`src/rtl/prime_checker_seq_if.sv`:
```
// Handshake bundle for prime_checker_seq: candidate input channel and verdict output channel.
interface prime_checker_seq_if #(
    parameter int WIDTH = 8
);
    logic             in_valid;
    logic             in_ready;
    logic [WIDTH-1:0] in_num;
    logic             out_valid;
    logic             out_ready;
    logic [WIDTH-1:0] out_num;
    logic             out_is_prime;
    logic [WIDTH-1:0] out_divisor;

    modport master (
        output in_valid,
        input  in_ready,
        output in_num,
        input  out_valid,
        output out_ready,
        input  out_num,
        input  out_is_prime,
        input  out_divisor
    );

    modport slave (
        input  in_valid,
        output in_ready,
        input  in_num,
        output out_valid,
        input  out_ready,
        output out_num,
        output out_is_prime,
        output out_divisor
    );
endinterface

```
`src/rtl/prime_checker_seq.sv`:
```
// Sequential trial-division primality tester, one divisor per clock.
// Optional macro PRIME_LEGACY_01_EN: report 0 and 1 as prime, matching the generator listing.
module prime_checker_seq #(
    parameter int WIDTH = 8
) (
    input  logic                 clk,
    input  logic                 rst_n,
    prime_checker_seq_if.slave   bus,
    output logic                 busy
);

    typedef enum logic [1:0] {
        IDLE  = 2'd0,
        CHECK = 2'd1,
        DONE  = 2'd2
    } state_t;

    state_t             state_q, state_d;
    logic [WIDTH-1:0]   n_q, n_d;
    logic [WIDTH-1:0]   d_q, d_d;
    logic               prime_q, prime_d;
    logic [WIDTH-1:0]   div_q, div_d;

    logic [2*WIDTH-1:0] dSq;
    logic [2*WIDTH-1:0] nExt;
    logic [WIDTH-1:0]   rem;
    logic               smallPrime;

    // Square at double width so the d*d > n test never overflows.
    assign dSq  = {{WIDTH{1'b0}}, d_q} * {{WIDTH{1'b0}}, d_q};
    assign nExt = {{WIDTH{1'b0}}, n_q};
    assign rem  = n_q % d_q;

`ifdef PRIME_LEGACY_01_EN
    assign smallPrime = 1'b1;
`else
    assign smallPrime = 1'b0;
`endif

    always_ff @(posedge clk or negedge rst_n) begin
        if (!rst_n) begin
            state_q <= IDLE;
            n_q     <= '0;
            d_q     <= WIDTH'(2);
            prime_q <= 1'b0;
            div_q   <= '0;
        end else begin
            state_q <= state_d;
            n_q     <= n_d;
            d_q     <= d_d;
            prime_q <= prime_d;
            div_q   <= div_d;
        end
    end

    always_comb begin
        state_d = state_q;
        n_d     = n_q;
        d_d     = d_q;
        prime_d = prime_q;
        div_d   = div_q;
        case (state_q)
            IDLE: begin
                if (bus.in_valid) begin
                    n_d     = bus.in_num;
                    d_d     = WIDTH'(2);
                    state_d = CHECK;
                end
            end
            CHECK: begin
                // Priority: tiny n, then d past sqrt(n), then divisibility, else next d.
                if (n_q < WIDTH'(2)) begin
                    prime_d = smallPrime;
                    div_d   = '0;
                    state_d = DONE;
                end else if (dSq > nExt) begin
                    prime_d = 1'b1;
                    div_d   = '0;
                    state_d = DONE;
                end else if (rem == '0) begin
                    prime_d = 1'b0;
                    div_d   = d_q;
                    state_d = DONE;
                end else begin
                    d_d = d_q + WIDTH'(1);
                end
            end
            DONE: begin
                if (bus.out_ready) begin
                    state_d = IDLE;
                end
            end
            default: begin
                state_d = IDLE;
            end
        endcase
    end

    assign bus.in_ready     = (state_q == IDLE);
    assign bus.out_valid    = (state_q == DONE);
    assign bus.out_num      = n_q;
    assign bus.out_is_prime = prime_q;
    assign bus.out_divisor  = div_q;
    assign busy             = (state_q == CHECK);

endmodule

```
`src/flat_wrapper.sv`:
```
// flat-port wrapper written by rule: the top's interface ports become plain ports
module prime_checker_seq_flat 
#(
    parameter int WIDTH = 8
)
  (clk, rst_n, busy, bus_in_valid, bus_in_ready, bus_in_num, bus_out_valid, bus_out_ready, bus_out_num, bus_out_is_prime, bus_out_divisor);
  prime_checker_seq_if #(.WIDTH(WIDTH)) bus_i ();
  input  logic clk;
  input  logic rst_n;
  output logic busy;
  input wire logic [$bits(bus_i.in_valid)-1:0] bus_in_valid;
  output wire logic [$bits(bus_i.in_ready)-1:0] bus_in_ready;
  input wire logic [$bits(bus_i.in_num)-1:0] bus_in_num;
  output wire logic [$bits(bus_i.out_valid)-1:0] bus_out_valid;
  input wire logic [$bits(bus_i.out_ready)-1:0] bus_out_ready;
  output wire logic [$bits(bus_i.out_num)-1:0] bus_out_num;
  output wire logic [$bits(bus_i.out_is_prime)-1:0] bus_out_is_prime;
  output wire logic [$bits(bus_i.out_divisor)-1:0] bus_out_divisor;
  assign bus_i.in_valid = bus_in_valid;
  assign bus_in_ready = bus_i.in_ready;
  assign bus_i.in_num = bus_in_num;
  assign bus_out_valid = bus_i.out_valid;
  assign bus_i.out_ready = bus_out_ready;
  assign bus_out_num = bus_i.out_num;
  assign bus_out_is_prime = bus_i.out_is_prime;
  assign bus_out_divisor = bus_i.out_divisor;
  prime_checker_seq #(.WIDTH(WIDTH)) u_core (.clk(clk), .rst_n(rst_n), .bus(bus_i), .busy(busy));
endmodule
```
`config.mk`:
```
export PLATFORM = asap7
export DESIGN_NAME = prime_checker_seq_flat
export DESIGN_NICKNAME = d
export VERILOG_FILES = /design/src/rtl/prime_checker_seq_if.sv /design/src/rtl/prime_checker_seq.sv /design/src/flat_wrapper.sv
export SDC_FILE = /design/constraint.sdc
export NUM_CORES = 1
export LEC_CHECK = 0
export ABC_CLOCK_PERIOD_IN_PS = 1791
export BUFFER_PORTS_ARGS = -buffer_cell BUFx2_ASAP7_75t_R
export CAP_MARGIN = 40
export CORE_MARGIN = 0.5
export CORE_UTILIZATION = 35
export CORNER = BC
export CTS_CLUSTER_DIAMETER = 30
export DETAILED_ROUTE_END_ITERATION = 8
export GPL_ROUTABILITY_DRIVEN = 1
export GPL_TIMING_DRIVEN = 0
export PLACE_DENSITY_LB_ADDON = 0.2
export SETUP_SLACK_MARGIN = 40.0
export SLEW_MARGIN = 10
export SYNTH_ARGS = -nofsm -noshare
export SYNTH_HDL_FRONTEND = slang
export SYNTH_SLANG_ARGS = --single-unit
```
`constraint.sdc`:
```
# times in ps, capacitances in fF
create_clock -name clk -period 1791 [get_ports clk]
set_input_delay 358.2 -clock clk [delete_from_list [all_inputs] [get_ports clk]]
set_output_delay 358.2 -clock clk [all_outputs]
set_load 2 [all_outputs]
```
### Word level (Yosys, flattened, before mapping)

Index checks and enable logic that the tools add are counted.

* logic and storage cells: 43
* flip-flop bits (word level): 27
* output and inout bits: 20
* input port bits: 12

* order comparisons: 2
* multiply operators: 1
* $add $sub $neg: 1
* equal/unequal tests: 8
* reduce and logical (&&, ||, !) cells: 8
* muxes and demuxes: 17
* divide/modulo/power cells: 1

Operator list (count)
* $mux W8: 7
* $gt A16 B8 Y1: 1
* $mul A8 B8 Y16: 1
* $pmux W8 S2: 1
* $mux W2: 5
* $add A8 B1 Y8 const B: 1
* $logic_not A8 Y1: 1
* $lt A8 B2 Y1 const B: 1
* $mod A8 B8 Y8: 1
* $ne A2 B2 Y1 const B: 4
* $pmux W2 S3: 1
* $reduce_and A5 Y1: 1
* $ne A4 B1 Y1 const B: 1
* $reduce_and A2 Y1: 2
* $mux W1: 3
* $reduce_and A3 Y1: 1
* $reduce_bool A3 Y1: 1
* $eq A2 B1 Y1 const B: 1
* $eq A2 B2 Y1 const B: 1
* $logic_not A2 Y1: 1
* $ne A2 B1 Y1 const B: 1
* $reduce_bool A2 Y1: 1

### Depth between registers and ports, before layout

* depth after elaboration: 6
* depth in mapped cells: 50

### Worst setup path before layout

OpenSTA, ideal clock, no wires.

* path type: reg-to-reg
* start point: register u_core.d_q[2]
* end point: register u_core.div_q[0] (netlist: u_core.bus.out_divisor[0])
* period minus slack after synthesis: 1040.3 ps
* data arrival time: 1034.7 ps
* stages on the path, launching flop included: 47
* required time: 1785.5 ps
* buffers on the path: 2
* slack: 750.7 ps
* setup time: 5.5 ps
* cell sequence: DFFASRHQNx1 > BUFx4f > AND4x1 > NAND2x1 > OA21x2 > INVx1 > FAx1 > OA21x2 > OA211x2 > OA211x2 > XNOR2x1 > INVx4 > FAx1 > FAx1 > INVx1 > OA21x2 > BUFx2 > OA211x2 > [... 11 more ...] > AOI211x1 > OA211x2 > OR4x1 > OR2x2 > INVx1 > FAx1 > INVx1 > AO221x1 > AND4x1 > NOR3x1 > OR4x1 > AO21x1 > AO32x1 > OR5x1 > AO21x1 > AOI22x1 > NOR3x1 > AO21x2

* cells in the longest elaborated chain, start to end: 4

Ends and longest elaborated chain
* start: declaration: RTL line prime_checker_seq.sv:20 `logic [WIDTH-1:0] d_q, d_d;`
* start signal: assignment: RTL line prime_checker_seq.sv:44 `d_q <= WIDTH'(2);`
* start signal: assignment: RTL line prime_checker_seq.sv:50 `d_q <= d_d;`
* $mod A8 B8 Y8 / $mul A8 B8 Y16 (equally long branches): RTL line prime_checker_seq.sv:32, prime_checker_seq.sv:30
* $logic_not A8 Y1 / $gt A16 B8 Y1 (equally long branches): RTL line prime_checker_seq.sv:80, prime_checker_seq.sv:76
* $reduce_bool A3 Y1 (no source line) / $mux W8 (equally long branches)
* $reduce_and A2 Y1 (no source line) / $mux W8 (equally long branches)
* end signal: assignment: RTL line prime_checker_seq.sv:52 `div_q <= div_d;`
* end: declaration: RTL line prime_checker_seq.sv:22 `logic [WIDTH-1:0] div_q, div_d;`

Several ways; a longest one is shown, not always the timed one.
A chain may end at the register's enable or synchronous reset.

### Worst setup path after layout

* start point: register u_core.d_q[2]
* end point: register u_core.div_q[3] (netlist: u_core.bus.out_divisor[3])

The elaborated chain is that of the path after synthesis.

==> results.yml <==
job:
  max-cap-violations: 0
logic_synthesis:
  yosys_warnings: 1
  ys.flop_type: "DFFASRHQNx1"
  yosys.area.top_type: "DFFASRHQNx1"
  syn_area_um2: 62.0
  ys_seq_area_frac: 0.141
  ys_ff_latch: 23
  synthTopCellsByArea: "DFFASRHQNx1, AND2x2, AO21x1, NAND2x1, XNOR2x2"
  netlist_instances: 524
  synth_top_area_frac: 0.141
  async_flop_share: 1.00
  syn_avg_cell_area_um2: 0.118
  synth_cell_types: 50
route:
  vias: 5174
  wl_m2_um: 620
  wl_m4_um: 88
  drtAntennaViolNets: 0
  drt_pass1_iterations: 4
  post_drt_via_cell_ratio: 7.63
  m3_length_um: 792
  wirelength_um: 1510
  wl_per_cell_um: 2.23
  drc: 0
  dr.first_iter.drc_count: 128
setup_path:
  cpPeakStageDelay_ps: 64
  critPathRequiredTime_ps: 1830
  cp_common_cell: "INVx1"
  worstRegToRegCells: 46
  path_depth: 46
  cp_max_fo: 10
  crit_slowest_cell: "DFFASRHQNx1"
  start_kind: "register"
  reg2reg_slack_ps: 658
  critPathBufInv: 9
  critPathTopFamily: "compound AO/OA/AOI/OAI gates"
  crit_arrival_ps: 1173
  reg2reg_from: "u_core.d_q[2]$_DFFE_PN0P_"
  r2r_end: "u_core.bus.out_divisor[3]$_DFFE_PN0P_"
  endpoint_kind: "register"
  path_class: "reg2reg"
layout:
  stdcell_count: 678
  insertedDiodeCount: 0
  syn_to_final_growth_pct: 10.4
  nFillCells: 919
  drive_gt1_frac: 0.372
  multi_input_area_um2: 47.9
  ff_latch_area_um2: 8.72
  final_nets: 603
clocking:
  cts_tree: "done"
  h-tree-depth: 1
  clkLatencyLatePin_ps: 42
  cts_buffer_depth: 2
  clk_pin_slew_ps: 23
  root_buffer: "BUFx4"
  cts.sinks: 23
  cts_hold_buf: 0
  cts_setup_buffers: 0
  cts_made_buffers: 3
  ctsResizeCount: 0
floorplanning:
  dieArea_um2: 205
  num_io_pins: 32
  coreArea_um2: 175
  num_rows: 49
  die_width_um: 14.3
  die_h_um: 14.3
  start_util: 0.354
timing:
  grt_setup_unrepaired: "no"
  timing.hold.ws_ps: 40.0
  clock.fmax_mhz: 882
  drv_slew: 0
  finalCritPeriodShare: 0.633
  finalHoldViolCount: 0
  tns_ps: 0
  clock_skew_ps: 4.36
  tightest_slew_ps: 75.6
  setup_viol_count_final: 0
  fin_ws_ps: 658
  max_slew_margin: 0.764
  fin_crit_ps: 1133
place:
  dpl.hpwl_um: 1210
  placedCellCount: 674
  preCtsSetupSlack_ps: 666
  numPortBuffers: 27
  gp_congestion: 0.563
worst_hold_path:
  min_to: "u_core.bus.out_is_prime$_DFFE_PN0P_"
  hp-class: "reg2reg"
  min-delay-start: "u_core.bus.out_is_prime$_DFFE_PN0P_"
  hold_depth: 1
global_routing:
  overflow: 0
  grt_pass1_wl_um: 2400
  grt_max_degree: 24
  track_usage: 0.0886
  first_global_vias: 4781
status:
  outcome: "finished clean"
[cell type report]
cell class                 count  share of cell area
buffer                        38              0.0466
clock buffer                   4             0.00788
inverter                      47              0.0309
multi-input combinational    414               0.700
sequential                    23               0.127
tap                           98              0.0417
tie                           27              0.0172
timing repair buffer          27              0.0287
[per-stage QoR]
| stage | utilization | area, um2 |
|---|---|---|
| floorplan | - | 63.1 |
| global placement | 0.388 | 67.9 |
| detailed placement | 0.388 | 67.9 |
| CTS | 0.391 | 68.5 |
| global route | 0.391 | 68.5 |
| finish | 0.391 | 68.5 |
[cell usage in the layout, fill, tap and decap left out, types with 4 or more instances in the layout]
master	n
BUFx6f	4
FAx1	10
AOI22x1	8
AO21x1	39
AOI21x1	16
NOR2x1	20
AO32x1	9
AO21x2	4
INVx1	45
OA21x2	20
OAI21x1	9
AO22x1	6
AND2x2	44
AOI211x1	8
TIEHIx1	23
OR2x2	10
NOR3x1	8
NAND3x1	9
AND3x1	24
AOI221x1	5
DFFASRHQNx1	23
OA211x2	18
XNOR2x2	17
NAND2x1	35
XOR2x2	5
AND4x1	16
TIELOx1	4
OR4x1	15
OAI22x1	4
AO221x1	7
AO211x2	8
OR3x1	15
BUFx2	56
MAJx2	5
[worst max-delay path by stage]
stage,from,endpoint,slack [ps]
2_1_floorplan,u_core.d_q[2]$_DFFE_PN0P_,u_core.bus.out_divisor[0]$_DFFE_PN0P_,751
3_3_place_gp,u_core.d_q[2]$_DFFE_PN0P_,u_core.bus.out_divisor[3]$_DFFE_PN0P_,669
3_5_place_dp,u_core.d_q[2]$_DFFE_PN0P_,u_core.bus.out_divisor[3]$_DFFE_PN0P_,666
5_1_grt,u_core.d_q[2]$_DFFE_PN0P_,u_core.bus.out_divisor[3]$_DFFE_PN0P_,624
4_1_cts,u_core.d_q[2]$_DFFE_PN0P_,u_core.bus.out_divisor[3]$_DFFE_PN0P_,661
6_report,u_core.d_q[2]$_DFFE_PN0P_,u_core.bus.out_divisor[3]$_DFFE_PN0P_,658
[synth_stat cells, drive strengths merged, types with 15 or more instances]
cell type,n
AND2,44
OR4,16
NOR2,20
AO21,43
OA211,18
NAND2,36
OR3,15
INV,47
AOI21,16
DFFASRHQN,23
OA21,20
AND3,25
BUF,38
XNOR2,18
AND4,18
[registers in the layout, indices dropped and copies added, names as in the netlist]
signal and cells:
u_core.d_q 8, u_core.bus.out_divisor 4, u_core.state_q 2, u_core.bus.out_num 8, u_core.bus.out_is_prime 1
[cells by family after synthesis]
group,count (synthesis),synth area share
simple gates,206,0.323
buf+inv,85,0.0856
flops,23,0.141
compound gates,170,0.346
fa+ha+maj,15,0.0435
other cells,2,0.00141
xor+xnor,23,0.0597
[worst reg2reg max path, delay by kind of cell (launching register included)]
kind | cells | stage delay (ps)
compound gates | 17 | 457
simple gates | 13 | 283
buf+inv | 9 | 147
fa+ha+maj | 5 | 129
flops | 1 | 64
xor+xnor | 2 | 50
[metal layers]
layer / up-vias / GRT usage / part of all wire
M7: - / 0 / 0
M6: 0 / 0 / 0
M5: 0 / 0.00757 / 0.0073
M4: 21 / 0.00746 / 0.058
M3: 233 / 0.192 / 0.52
M2: 2951 / 0.216 / 0.41
M1: 1969 / - / -
Power is not shown: default switching activity piles up to over one toggle a cycle in this logic, so the estimate is an artifact.
